`src/rtl/glb_bank_stream_reader.sv`:
```
// Sequential bank read initiator: issues credit-gated reads into a fixed-latency bank port and streams responses out.
// Optional abort support is compiled in with GLB_RD_ABORT_EN (adds cfg_abort).
module glb_bank_stream_reader #(
    parameter int BANK_ADDR_WIDTH  = 17,
    parameter int BANK_DATA_WIDTH  = 64,
    parameter int BANK_BYTE_OFFSET = 3,
    parameter int RD_LATENCY       = 3,
    parameter int FIFO_DEPTH       = 4,
    parameter int CNT_WIDTH        = 16
) (
    input  logic                       clk,
    input  logic                       reset_n,
    input  logic                       cfg_start,
    input  logic [BANK_ADDR_WIDTH-1:0] cfg_start_addr,
    input  logic [CNT_WIDTH-1:0]       cfg_num_words,
`ifdef GLB_RD_ABORT_EN
    input  logic                       cfg_abort,
`endif
    output logic                       busy,
    output logic                       done,
    output logic                       bank_ren,
    output logic                       bank_wen,
    output logic [BANK_ADDR_WIDTH-1:0] bank_addr,
    input  logic [BANK_DATA_WIDTH-1:0] bank_data_out,
    output logic [BANK_DATA_WIDTH-1:0] rd_data,
    output logic                       rd_data_valid,
    input  logic                       rd_data_ready,
    output logic [1:0]                 dbg_state
);
    localparam int WAW = BANK_ADDR_WIDTH - BANK_BYTE_OFFSET;
    localparam int PW  = $clog2(FIFO_DEPTH);
    localparam int SW  = $clog2(FIFO_DEPTH + RD_LATENCY + 1) + 1;

    localparam logic [1:0] S_IDLE  = 2'd0;
    localparam logic [1:0] S_ISSUE = 2'd1;
    localparam logic [1:0] S_DRAIN = 2'd2;
    localparam logic [1:0] S_DONE  = 2'd3;

    localparam logic [PW:0]   CNT_ONE = (PW + 1)'(1);
    localparam logic [PW:0]   CNT_MAX = (PW + 1)'(FIFO_DEPTH);
    localparam logic [SW-1:0] DEPTH_S = SW'(FIFO_DEPTH);

    logic [1:0]                 state_q, state_d;
    logic [CNT_WIDTH-1:0]       remaining_q, remaining_d, remaining_base;
    logic [WAW-1:0]             word_addr_q, word_addr_d;
    logic                       bank_ren_q, bank_ren_d;
    logic [BANK_ADDR_WIDTH-1:0] bank_addr_q, bank_addr_d;
    logic [RD_LATENCY-1:0]      pipe_q, pipe_d;
    logic [PW-1:0]              wr_ptr_q, wr_ptr_d, rd_ptr_q, rd_ptr_d;
    logic [PW:0]                count_q, count_d;
    logic                       drop_q, drop_d;
    logic [BANK_DATA_WIDTH-1:0] mem_q [FIFO_DEPTH];
    logic                       push, pop, abort_now;
    logic [SW-1:0]              committed;
    logic                       unused_addr_bits;

    assign unused_addr_bits = ^cfg_start_addr[BANK_BYTE_OFFSET-1:0];

`ifdef GLB_RD_ABORT_EN
    assign abort_now = cfg_abort && (state_q == S_ISSUE || state_q == S_DRAIN);
`else
    assign abort_now = 1'b0;
`endif

    assign busy          = (state_q == S_ISSUE) || (state_q == S_DRAIN);
    assign done          = (state_q == S_DONE);
    assign bank_ren      = bank_ren_q;
    assign bank_wen      = 1'b0;
    assign bank_addr     = bank_addr_q;
    assign rd_data_valid = (count_q != '0);
    assign rd_data       = rd_data_valid ? mem_q[rd_ptr_q] : '0;
    assign dbg_state     = state_q;

    always_comb begin
        pop  = rd_data_valid && rd_data_ready;
        push = pipe_q[RD_LATENCY-1] && !drop_q && !abort_now;

        pipe_d[0] = bank_ren_q;
        for (int i = 1; i < RD_LATENCY; i++) begin
            pipe_d[i] = pipe_q[i-1];
        end

        wr_ptr_d = wr_ptr_q;
        rd_ptr_d = rd_ptr_q;
        count_d  = count_q;
        if (push) wr_ptr_d = wr_ptr_q + PW'(1);
        if (pop)  rd_ptr_d = rd_ptr_q + PW'(1);
        if (push && !pop)      count_d = count_q + CNT_ONE;
        else if (!push && pop) count_d = count_q - CNT_ONE;
        if (abort_now) begin
            wr_ptr_d = '0;
            rd_ptr_d = '0;
            count_d  = '0;
        end

        state_d        = state_q;
        remaining_base = remaining_q;
        word_addr_d    = word_addr_q;
        drop_d         = drop_q;
        case (state_q)
            S_IDLE: begin
                if (cfg_start) begin
                    word_addr_d    = cfg_start_addr[BANK_ADDR_WIDTH-1:BANK_BYTE_OFFSET];
                    remaining_base = cfg_num_words;
                    state_d        = (cfg_num_words == '0) ? S_DONE : S_ISSUE;
                end
            end
            S_ISSUE: begin
                if (remaining_q == '0) state_d = S_DRAIN;
            end
            S_DRAIN: begin
                if (pipe_q == '0 && !bank_ren_q && count_q == '0) state_d = S_DONE;
            end
            default: begin
                state_d = S_IDLE;
                drop_d  = 1'b0;
            end
        endcase
        if (abort_now) begin
            state_d        = S_DRAIN;
            remaining_base = '0;
            drop_d         = 1'b1;
        end

        // Credit for next cycle's read: everything already owed a FIFO slot after this edge.
        committed = SW'(count_d);
        for (int i = 0; i < RD_LATENCY; i++) begin
            committed = committed + SW'(pipe_d[i]);
        end

        bank_ren_d  = (state_d == S_ISSUE) && (remaining_base != '0) && (committed < DEPTH_S);
        remaining_d = remaining_base - CNT_WIDTH'(bank_ren_d);
        bank_addr_d = bank_addr_q;
        if (bank_ren_d) begin
            bank_addr_d = {word_addr_d, {BANK_BYTE_OFFSET{1'b0}}};
            word_addr_d = word_addr_d + WAW'(1);
        end
    end

    always_ff @(posedge clk or negedge reset_n) begin
        if (!reset_n) begin
            state_q     <= S_IDLE;
            remaining_q <= '0;
            word_addr_q <= '0;
            bank_ren_q  <= 1'b0;
            bank_addr_q <= '0;
            pipe_q      <= '0;
            wr_ptr_q    <= '0;
            rd_ptr_q    <= '0;
            count_q     <= '0;
            drop_q      <= 1'b0;
        end else begin
            state_q     <= state_d;
            remaining_q <= remaining_d;
            word_addr_q <= word_addr_d;
            bank_ren_q  <= bank_ren_d;
            bank_addr_q <= bank_addr_d;
            pipe_q      <= pipe_d;
            wr_ptr_q    <= wr_ptr_d;
            rd_ptr_q    <= rd_ptr_d;
            count_q     <= count_d;
            drop_q      <= drop_d;
        end
    end

    always_ff @(posedge clk) begin
        if (push) mem_q[wr_ptr_q] <= bank_data_out;
    end

    fifo_no_overflow: assert property (@(posedge clk) disable iff (!reset_n)
        !(push && !pop && count_q == CNT_MAX));

endmodule

```
`config.mk`:
```
export PLATFORM = ihp-sg13g2
export DESIGN_NAME = glb_bank_stream_reader
export DESIGN_NICKNAME = d
export VERILOG_FILES = /design/src/rtl/glb_bank_stream_reader.sv
export SDC_FILE = /design/constraint.sdc
export NUM_CORES = 1
export LEC_CHECK = 0
export BUFFER_PORTS_ARGS = -buffer_cell sg13g2_buf_2
export CAP_MARGIN = 20
export CORE_AREA = 25 25 235 238
export DETAILED_ROUTE_END_ITERATION = 16
export DIE_AREA = 0 0 260 263
export HOLD_SLACK_MARGIN = 0.03
export MAX_ROUTING_LAYER = Metal4
export PLACE_DENSITY = 0.87
export SYNTH_ARGS = -nofsm -noshare
export SYNTH_HDL_FRONTEND = slang
export SYNTH_SLANG_ARGS = --single-unit
```
`constraint.sdc`:
```
create_clock -name clk -period 3.5 [get_ports clk]
set_input_delay 0 -clock clk [delete_from_list [all_inputs] [get_ports clk]]
set_output_delay 0 -clock clk [all_outputs]
set_load 0.05 [all_outputs]
```
Yosys cells after proc, flatten, opt, wreduce, memory -nomap -nowiden. Memories as Yosys holds them, arrays and structs flattened. Cells that the tools add are included.

RAM bits: 256. Flip-flop bits (word level): 57. Memories: 1. ROM bits: 0. Latch bits: 0. Output and inout port bits: 88. Word-level logic and storage cells: 57.

Memories: mem_q (depth 4, bits a word 64, rd ports 1, clocked after Yosys merged registers in 0, wr ports 1, line 52) `logic [BANK_DATA_WIDTH-1:0] mem_q [FIFO_DEPTH];`.

Magnitude comparators: 1. Reductions and logical operators: 18. Mux-type cells: 15. Add/subtract/negate cells: 9. Multiply operators: 0. Bitwise logic cells: 0. Equal/unequal tests: 4. Divide/modulo/power cells: 0. Shifts and indexed selects: 0.

Operators with widths (count): $mux 64 (1); $mux 14 (3); $logic_not 16->1 (2); $mux 16 (2); $reduce_bool 16->1 (1); $sub 16x1->16 (1); $add 14x1->14 const B (1); $add 4x1->4 (2); $mux 2 (4); $logic_and 1x1->1 (7); $logic_not 3->1 (2); $mux 3 (2); $pmux 2 s3 (1); $add 2x1->2 const B (2); $add 3x1->4 (1); $eq 2x1->1 const B (2); $eq 2x2->1 const B (2); $lt 4x3->1 const B (1); $add 3x1->3 const B (1); $logic_not 1->1 (3); $reduce_bool 3->1 (1); $sub 3x1->3 const B (1); $logic_not 2->1 (1); $mux 1 (2); $logic_or 1x1->1 (1).

Logic depth before layout (Yosys ltp). Gate-level depths: netlist (run 1).

Word-level depth: 11. Gate-level depth with buffers: 12.

Worst setup path before layout (run 1). OpenSTA, ideal clock, no wires.

Kind: register to register. Start: register state_q[0] (netlist: dbg_state[0]). End: register remaining_q[9]. Arrival: 1.495 ns. Cell stages (with the launch flop): 12. Path buffers: 3. Period minus slack after synthesis: 1.617 ns. Required time: 3.378 ns. Path slack: 1.883 ns. Cell sequence: dfrbpq_1 -> buf_8 -> nand2b_2 -> nor2_2 -> and4_1 -> nor3_1 -> and4_1 -> buf_8 -> buf_4 -> nand4_1 -> xnor2_1 -> mux2_1.

Longest elaborated chain between the ends: 6.

Ends and longest elaborated chain: start: declaration (line 43) `logic [1:0] state_q, state_d;`; start signal: assignment (line 153) `state_q <= state_d;`; $eq 2x2->1, or another cell as far along; $pmux 2 s3 or $mux 16 (tied branches) (line 100) `case (state_q)`; $eq 2x1->1 or $reduce_bool 16->1 (tied branches) (line 131) `bank_ren_d = (state_d == S_ISSUE) && (remaining_base != '0) && (committed < DEPTH_S);`; $logic_and 1x1->1 (2 in series) (line 131); $sub 16x1->16 * (line 132) `remaining_d = remaining_base - CNT_WIDTH'(bank_ren_d);`; named net remaining_d[9] (line 44) `logic [CNT_WIDTH-1:0] remaining_q, remaining_d, remaining_base;`; end signal: assignment (line 154) `remaining_q <= remaining_d;`; end: declaration (line 44).

The timed path passes the listed nets; every way through them passes the cells marked *. A chain may end at the register's enable or synchronous reset.

Worst setup path in the final report (run 1).
Start: register state_q[0] (netlist: dbg_state[0]). End: register word_addr_q[13].

Longest elaborated chain between the ends: 6.

Ends and longest elaborated chain: parallel branches: the longest is 5 deep, another holds $add 14x1->14; $mux 14 * (line 134) `if (bank_ren_d) begin`; named net word_addr_d[13] (line 45) `logic [WAW-1:0] word_addr_q, word_addr_d;`; end signal: assignment (line 155) `word_addr_q <= word_addr_d;`; end: declaration (line 45).

Mark *: on every way through the listed nets, which the timed path passes.

==> results of run 1 <==
[layer usage]
layer   up-vias  part of all wire, %  routed length, um
Metal2     4858                   56              30100
Metal1     5239                    -                  -
Metal5        -                    0                  0
Metal4        0                  2.3               1240
Metal3      190                   42              22600
[cells in the final DEF (no fill, tap or decap), types with 15 or more instances in the layout]
cell type / n
nand2_1: 18
xnor2_1: 33
nand3_1: 21
nand4_1: 17
buf_2: 181
dlygate4sd3_1: 100
dfrbpq_1: 313
and2_1: 15
mux2_1: 294
buf_1: 105
o21ai_1: 21
nor2b_1: 77
tiehi: 256
buf_16: 41
mux4_1: 64
inv_1: 22
nor3_1: 15
nor2_1: 22
[where the power goes]
group / internal, mW / switching (mW)
clock: 1.89 / 1.01
sequential: 7.36 / 0.700
combinational: 3.43 / 3.64
total: 12.7 / 5.36
[stage by stage]
step                hold WS, ps  setup slack (ps)  total power [mW]  area, um2
finish                      202               973              18.0      34500
detailed placement          197              1280              15.0      30800
global route                201               869              18.8      34500
CTS                         175              1110              18.0      34500
global placement            203              1340              14.8      30800
floorplan                  97.0              1880              13.3      29200
[final cells by class]
| cell class | count | area (um2) | share of cell area, % |
|---|---|---|---|
| clock buffer | 50 | 2070 | 6.00 |
| clock inverter | 1 | 5.44 | 0.0158 |
| inverter | 22 | 132 | 0.383 |
| multi-input combinational | 677 | 11100 | 32.1 |
| sequential | 313 | 15300 | 44.4 |
| tie | 260 | 1890 | 5.46 |
| timing repair buffer | 386 | 4040 | 11.7 |
[registers in the layout (all words and copies together) (netlist names)]
signal       cells
bank_ren         1
bank_addr       14
wr_ptr_q         2
dbg_state        2
word_addr_q     14
count_q          3
rd_ptr_q         2
remaining_q     16
pipe_q           3
mem_q          256
[worst paths after layout]
check / cells after the start / end / slack [ps] / start
max in group asynchronous: 5 / remaining_q[13]$_DFF_PN0_ / 2440 / reset_n
max: 11 / word_addr_q[13]$_DFF_PN0_ / 970 / dbg_state[0]$_DFF_PN0_
min reg2reg: 0 / pipe_q[2]$_DFF_PN0_ / 230 / pipe_q[1]$_DFF_PN0_
min in group asynchronous: 2 / word_addr_q[11]$_DFF_PN0_ / 270 / reset_n
max reg2reg: 11 / word_addr_q[13]$_DFF_PN0_ / 970 / dbg_state[0]$_DFF_PN0_
min: 5 / rd_ptr_q[1]$_DFFE_PN0P_ / 200 / rd_data_ready
[logic make-up (layout without fill, tap and decap cells)]
kind of cell	after synthesis	count (layout)	synth area share [%]
other	2	260	0.0531
flip-flops	313	313	56.1
AND/OR/NAND/NOR	226	226	7.85
multiplexers	359	359	28.5
AO/OA/AOI/OAI	47	47	1.77
buffers and inverters	104	459	3.33
XOR/XNOR	45	45	2.39
[critical path, cell delays in order (launching register included)]
cell and delay (ps):
dfrbpq_1 260, nand2b_2 170, nor2_2 150, buf_1 250
buf_1 210, buf_1 200, nand3_1 130, a21o_1 190
or2_1 160, nor4_2 170, xor2_1 140, dlygate4sd3_1 380
==> run metrics, run 1 <==
Syn Std Cell Area=about 0.027 mm2; Synth top cells by count=dfrbpq_1, mux2_1, nor2b_1; row cnt=55; Main synth FF type=dfrbpq_1; Synth cell types=38; Worst IR Drop VDD=6.84 mV; max-fanout violation count=0; drt first pass iters=5; Metal4 usage=0.315%; CTS buffer count=49; clk root buf=buf_8; pin count of the biggest net entering global routing=9; global-route wire length before repair=82600 um; hold buffers post-CTS=100; Worst-Margin Slew=544 ps; leakage power=approximately 880 nW; routing usage on Metal3=between 10% and 20%; busiest grt layer=Metal2; Tapcell Cnt=0; Syn Inst Count=1096; synthesized flop and latch total=313; final wirelength=between 50000 and 60000 um; final worst path period need=2530 ps; DP Wirelength=37500 um; outcome=complete, no violations; most frequent cell after synthesis=dfrbpq_1; main area contributors after synthesis=dfrbpq_1, mux2_1, mux4_1; DIE HEIGHT=263 um; Die ar.=0.0684 mm2; CTS tree=done; RD Place Congestion=0.673; vias in the first global route=~11k; final max-slew violation count=0; critical path startpoint category=flip-flop; Vias=between 10k and 15k; Final Hold Fails=0; # IOs=189; total gr overflow=0; via/cell ratio=6.02; clock latency on the worst-skew pair=between 300 and 400 ps; Starting Density=62.8%; Pwr per Cell Area=522 mW/mm2; Tot GR Track Use=14.1%; final setup vio count=0; share of layout cells above drive strength 1=between 10% and 20%; worst-path maximum fanout=8; max cap viols=0; Synth Warn #=1; Routed Antenna Nets=0; DRC errors left=0; Worst Clk Skew=7.27 ps; grt Metal2 use=between 20% and 30%; TNS Setup=0 ps; clk sink count=313; Yosys top cell area share=56.1%; Layout Cells excl Fill=1709; I/O Buffers=181; CP Capture Type=flip-flop; post-layout util=79.4%; core area=about 0.044 mm2; initial DRC count=576; placed insts=1558; Seq/Total Area, Yosys=56.1%; # diodes=0; relative slew slack=78.3%; nets=1810; post-CTS sizing=0; clk buf depth=3; # fillers=1443; Avg Synthesized Cell Area=about 25 um2; synthesis-to-layout area growth=26.4%; largest area contributor in the netlist=dfrbpq_1; crit share post-route=72.2%; RSZ-0062 raised after global routing=no; Setup Buffers After CTS=0; drt wl/cell=31.5 um; Hold Crit Class=primary input to flip-flop; chip width=260 um; Max Fclk=396 MHz; clock transition at the registers of the reported paths=30 ps; Worst EP required=3690 ps; initial antenna violation count=0; Crit path arrival time=2710 ps; Max H-tree Level=3; WS Path Type=flip-flop to flip-flop
No activity file was read; power rests on OpenSTA's default activity.
==> run 2, diff against run 1 <==
- CORE_AREA: 25 25 235 238 -> 25 25 254 257
- DIE_AREA: 0 0 260 263 -> 0 0 279 282
- PLACE_DENSITY: 0.87 -> 0.78
- clock period: 3.5 -> 2.31 ns (I/O delays scaled with it)
==> run 2 against run 1 <==
Against the previous run: worst setup slack worse by 870 ps; total power is 51% higher; wire length is 5.3% lower; highest routed layer unchanged; hold slack better by 40 ps; die area is 15% higher; sequential power is 51% higher; largest cell class unchanged; sequential cell count stayed put; cell count is 0.99% higher.
==> run metrics, run 2 (synthesis gave the netlist of run 1 again) <==
outcome=complete, no violations (unchanged); cell mode on critical path=nor2_2 (was buf_1); initial antenna violation count=0 (unchanged); Largest regs=mem_q (256), remaining_q (16) (unchanged); final max-slew violation count=0 (unchanged); clk sink count=313 (unchanged); CTS buffer count=49 (unchanged); placed insts=1568 (was 1558); most common cell after layout, fill and taps aside=dfrbpq_1 (unchanged); Worst EP required=2490 ps (was 3690 ps); Worst-Margin Slew=456 ps (was 544 ps); max cap viols=0 (unchanged); Worst Clk Skew=5.18 ps (was 7.27 ps); pin count of the biggest net entering global routing=9 (unchanged); # diodes=0 (unchanged); clock latency on the worst-skew pair=300 ps (was 310 ps); core area=0.0518 mm2 (was 0.0435 mm2); Max Fclk=454 MHz (was 396 MHz); DP Wirelength=38100 um (was 37500 um); global-route wire length before repair=79200 um (was 82600 um); DRC errors left=0 (unchanged); Vias=9921 (was 10.3k); clk root buf=buf_8 (unchanged); Largest Register=mem_q (unchanged); clk buf depth=3 (unchanged); worst-path maximum fanout=8 (unchanged); drt wl/cell=29.6 um (was 31.5 um); nets=1827 (was 1810); RSZ-0062 raised after global routing=no (unchanged); Tot GR Track Use=11.6% (was 14.1%); WS Path Type=flip-flop to flip-flop (unchanged); max-fanout violation count=0 (unchanged); crit share post-route=95.5% (was 72.2%); Layout Cells excl Fill=1726 (was 1709); Starting Density=52.8% (was 62.8%); Die ar.=0.0787 mm2 (was 0.0684 mm2); Slowest Stage Delay on Critical Path=380 ps (about the same); Worst IR Drop VDD=22.5 mV (was 6.84 mV); clock transition at the registers of the reported paths=30 ps (about the same); Final Hold Fails=0 (unchanged); max reg flops=256 (unchanged); Hold Crit Class=flip-flop to flip-flop (was primary input to flip-flop); Routed Antenna Nets=0 (unchanged); relative slew slack=81.8% (was 78.3%); # fillers=2238 (was 1443); crit-path leading delay family=buffers and inverters (unchanged); row cnt=60 (was 55); final setup vio count=0 (unchanged); vias in the first global route=11.0k (was 11.2k); drt first pass iters=4 (was 5); Tapcell Cnt=0 (unchanged); CTS tree=done (unchanged); r2r setup slk=100 ps (was 970 ps); leakage power=1360 nW (was 877 nW); TNS Setup=0 ps (unchanged); via/cell ratio=5.75 (was 6.02); Pwr per Cell Area=784 mW/mm2 (was 522 mW/mm2); synthesis-to-layout area growth=27.2% (was 26.4%); critical-path cell list=nand2b_2, nor2_2, buf_2, buf_1, nand3_1, a21o_1, nor2_2, nand4_1, xnor2_1, dlygate4sd3_1, mux2_1 (was nand2b_2, nor2_2, buf_1, buf_1, buf_1, nand3_1, a21o_1, or2_1, nor4_2, xor2_1, dlygate4sd3_1); share of layout cells above drive strength 1=15.8% (was 14.2%); commonest non-fill, non-tap cells in the layout=dfrbpq_1, mux2_1, tiehi, buf_2, dlygate4sd3_1 (was dfrbpq_1, mux2_1, tiehi, buf_2, buf_1); final worst path period need=2210 ps (was 2530 ps); Crit path arrival time=2390 ps (was 2710 ps); Worst path slowest cell=dlygate4sd3_1 (unchanged); I/O Buffers=181 (unchanged); initial DRC count=453 (was 576); critical path startpoint category=flip-flop (unchanged); Max H-tree Level=3 (unchanged); DIE HEIGHT=282 um (was 263 um); RD Place Congestion=0.667 (was 0.673); CP bufs+invs=3 (was 4); total gr overflow=0 (unchanged); chip width=279 um (was 260 um); # IOs=189 (unchanged); final wirelength=51000 um (was 53900 um); CP Capture Type=flip-flop (unchanged)
-- run 2: cell types whose count changed in the layout (fill, tap and decap cells not counted) --
cell	delta
a21oi_2	+1
nor4_1	-1
buf_2	+25
and4_1	-1
nor4_2	+1
a21oi_1	-1
and4_2	+1
dlygate4sd3_1	+3
buf_4	+2
buf_1	-13
-- run 2: metal layers --
layer / wire length [um] / global-route usage (%)
Metal2: 28600 / 21.3
Metal3: 21700 / 13.1
Metal5: 0 / -
Metal4: 706 / 0.0431
-- run 2: area by class of cell --
type                            instances  area (um2)  share of cell area [%]
Timing Repair Buffer                  403        4250                    12.2
Sequential cell                       313       15300                    44.1
Multi-Input combinational cell        677       11100                    31.9
Tie cell                              260        1890                    5.43
Clock buffer                           50        2070                    5.96
Clock inverter                          1        5.44                  0.0157
Inverter                               22         132                   0.381
-- run 2: timing repair --
action | CTS | global route
setup buffers | 0 | 4
hold buffers | 103 | 0
endpoints found under the hold margin | 302 | 0
gates resized for setup | 0 | 7
setup endpoints to repair | 0 | 6
-- run 2: final timing paths --
path                                             start                         to  depth (start not counted)
worst max-delay path            dbg_state[0]$_DFF_PN0_  word_addr_q[10]$_DFF_PN0_                         11
worst min-delay path               pipe_q[1]$_DFF_PN0_        pipe_q[2]$_DFF_PN0_                          0
worst max register to register  dbg_state[0]$_DFF_PN0_  word_addr_q[10]$_DFF_PN0_                         11
worst min register to register     pipe_q[1]$_DFF_PN0_        pipe_q[2]$_DFF_PN0_                          0
max in group asynchronous                      reset_n   bank_addr[7]$_DFFE_PN0P_                          5
min in group asynchronous                      reset_n   bank_addr[5]$_DFFE_PN0P_                          2
-- run 2: power breakdown --
part	internal (mW)	switching (mW)	total, mW
Clock	2.86	1.55	4.41
Combinational	5.30	5.37	10.7
Sequential	11.2	1.02	12.2
-- run 2: stage by stage --
step | power, mW | cell area, um2 | setup WS, ps | hold WS [ps] | utilization [%]
5_1_grt | 28.4 | 34800 | 16.4 | 240 | 67.1
6_report | 27.3 | 34800 | 105 | 242 | 67.1
3_3_place_gp | 22.5 | 31000 | 398 | 189 | 59.7
2_1_floorplan | 20.1 | 29200 | 693 | 97.0 | -
3_5_place_dp | 22.7 | 31000 | 313 | 192 | 59.7
4_1_cts | 27.3 | 34700 | 39.1 | 236 | 67.0
==> run 3, diff against run 2 <==
- CORE_AREA: 25 25 254 257 -> 25 25 289 226
- DIE_AREA: 0 0 279 282 -> 0 0 314 251
==> run 3 against run 2 <==
Against the previous run: total power about the same; critical endpoint is now remaining_q[15]$_DFF_PN0_; cell count increased by 0.12%; sequential cell count unchanged; utilization decreased by 0.059 points; final area decreased by 0.13%; via count decreased by 0.48%; worst setup slack improved by 3.3 ps; clock power about the same; maximum frequency increased by 0.15%; clock-buffer cell count unchanged.
==> run metrics, run 3 (synthesis gave the netlist of run 1 again) <==
final worst path period need=2200 ps (was 2210 ps); nets=1829 (was 1827); total gr overflow=0 (unchanged); crit-path leading delay family=buffers and inverters (unchanged); max cap viols=0 (unchanged); Reg2Reg Depth=11 (unchanged); Hold Crit Class=flip-flop to flip-flop (unchanged); TNS Setup=0 ps (unchanged); # diodes=0 (unchanged); worst r2r dst=remaining_q[15]$_DFF_PN0_ (was word_addr_q[10]$_DFF_PN0_); worst r2r src=dbg_state[0]$_DFF_PN0_ (unchanged); CP Capture Type=flip-flop (unchanged); most common cell after layout, fill and taps aside=dfrbpq_1 (unchanged); CP bufs+invs=3 (unchanged); Largest Register=mem_q (unchanged); row cnt=52 (was 60); WS Path Type=flip-flop to flip-flop (unchanged); RSZ-0062 raised after global routing=no (unchanged); initial DRC count=442 (was 453); critical path startpoint category=flip-flop (unchanged); Worst Clk Skew=7.71 ps (was 5.18 ps); dpl ws=347 ps (was 313 ps); Die ar.=0.0788 mm2 (was 0.0787 mm2); # IOs=189 (unchanged); Max Fclk=454 MHz (about the same); pin count of the biggest net entering global routing=9 (unchanged); drt wl/cell=29.4 um (was 29.6 um); Slowest Stage Delay on Critical Path=380 ps (about the same); CTS buffer count=49 (unchanged); critical path depth in cells=11 (unchanged); worst-path maximum fanout=8 (unchanged); via/cell ratio=5.71 (was 5.75); final max-slew violation count=0 (unchanged); CTS tree=done (unchanged); Critical Path Sink=remaining_q[15]$_DFF_PN0_ (was word_addr_q[10]$_DFF_PN0_); Pwr per Cell Area=784 mW/mm2 (about the same); Final Hold Fails=0 (unchanged); Tot GR Track Use=11.6% (about the same); Worst-Margin Slew=457 ps (was 456 ps); clk sink count=313 (unchanged); Largest regs=mem_q (256), remaining_q (16) (unchanged); I/O Buffers=181 (unchanged); RD Place Congestion=0.651 (was 0.667); final setup vio count=0 (unchanged); Tapcell Cnt=0 (unchanged); crit share post-route=95.3% (was 95.5%); chip width=314 um (was 279 um); Worst EP required=2500 ps (was 2490 ps); CP Launch Point=dbg_state[0]$_DFF_PN0_ (unchanged); final wirelength=50700 um (was 51000 um); DIE HEIGHT=251 um (was 282 um); Worst IR Drop VDD=11.6 mV (was 22.5 mV); share of layout cells above drive strength 1=14.8% (was 15.8%); core area=0.0518 mm2 (about the same); clk root buf=buf_8 (unchanged); Vias=9873 (was 9921); DP Wirelength=38100 um (about the same); clock transition at the registers of the reported paths=30 ps (about the same); drt first pass iters=4 (unchanged); critical-path cell list=nand2b_2, nor2_2, buf_1, buf_1, mux2_1, o21ai_1, nor4_1, nand4_1, nand3_1, o21ai_1, dlygate4sd3_1 (was nand2b_2, nor2_2, buf_2, buf_1, nand3_1, a21o_1, nor2_2, nand4_1, xnor2_1, dlygate4sd3_1, mux2_1); r2r setup slk=110 ps (was 100 ps); clock latency on the worst-skew pair=300 ps (about the same); Routed Antenna Nets=0 (unchanged); worst hold stages=0 (unchanged); outcome=complete, no violations (unchanged); global-route wire length before repair=78500 um (was 79200 um); leakage power=1360 nW (about the same); Max H-tree Level=3 (unchanged); max reg flops=256 (unchanged); DRC errors left=0 (unchanged); synthesis-to-layout area growth=27.0% (was 27.2%); initial antenna violation count=0 (unchanged); Worst path slowest cell=dlygate4sd3_1 (unchanged); Crit path arrival time=2390 ps (about the same); Starting Density=52.8% (about the same); min setup slack post-route=108 ps (was 105 ps); relative slew slack=81.8% (about the same); vias in the first global route=11.0k (about the same); max-fanout violation count=0 (unchanged); clk buf depth=3 (unchanged); commonest non-fill, non-tap cells in the layout=dfrbpq_1, mux2_1, tiehi, buf_2, buf_1 (was dfrbpq_1, mux2_1, tiehi, buf_2, dlygate4sd3_1)
==> run 3: cell count changes in the layout (fill, tap and decap cells not counted) <==
cell / before / now
buf_1: 92 / 112
nor4_1: 8 / 9
and4_1: 1 / 2
buf_2: 206 / 190
and4_2: 1 / 0
dlygate4sd3_1: 103 / 101
nor4_2: 3 / 2
==> run 3: stage by stage <==
stage | power (mW) | hold slack, ps | instances | instance area, um2 | utilization (%)
floorplan | 20.1 | 97.0 | 1354 | 29200 | -
global placement | 22.4 | 193 | 1570 | 30900 | 59.7
detailed placement | 22.7 | 196 | 1570 | 30900 | 59.7
CTS | 27.3 | 238 | 1722 | 34700 | 66.9
global route | 28.5 | 237 | 1728 | 34700 | 67.0
finish | 27.2 | 246 | 1728 | 34700 | 67.0
==> run 3: worst min path at each step <==
stage,slack (ps),endpoint,startpoint
global route,240,remaining_q[4]$_DFF_PN0_,reset_n
global placement,190,remaining_q[15]$_DFF_PN0_,cfg_num_words[15]
detailed placement,200,remaining_q[15]$_DFF_PN0_,cfg_num_words[15]
CTS,240,remaining_q[4]$_DFF_PN0_,reset_n
finish,250,pipe_q[2]$_DFF_PN0_,pipe_q[1]$_DFF_PN0_
floorplan,100,bank_addr[10]$_DFFE_PN0P_,reset_n
==> run 3: cell type report <==
| type | instances | area, um2 |
|---|---|---|
| Clock buffer | 50 | 2070 |
| Clock inverter | 1 | 5.44 |
| Fill cell | 2234 | 17100 |
| Inverter | 22 | 132 |
| Multi-Input combinational cell | 677 | 11100 |
| Sequential cell | 313 | 15300 |
| Tie cell | 260 | 1890 |
| Timing Repair Buffer | 405 | 4210 |
==> run 3: report_power, final <==
| part | internal (mW) | switching [mW] |
|---|---|---|
| Sequential | 11.2 | 1.02 |
| Combinational | 5.30 | 5.36 |
| Clock | 2.86 | 1.55 |
| Total | 19.3 | 7.93 |
==> run 3: repair_timing <==
item | 4_1_cts | 5_1_grt
hold endpoints to repair | 307 | 0
setup buffers | 0 | 6
hold buffers | 101 | 0
resized for setup | 0 | 3
endpoints found under the setup margin | 0 | 4
==> run 3: routing by layer <==
metal   GRT usage [%]  wire length [um]
Metal4         0.0220               330
Metal2           20.5             27700
Metal3           13.7             22700
Metal5              -                 0
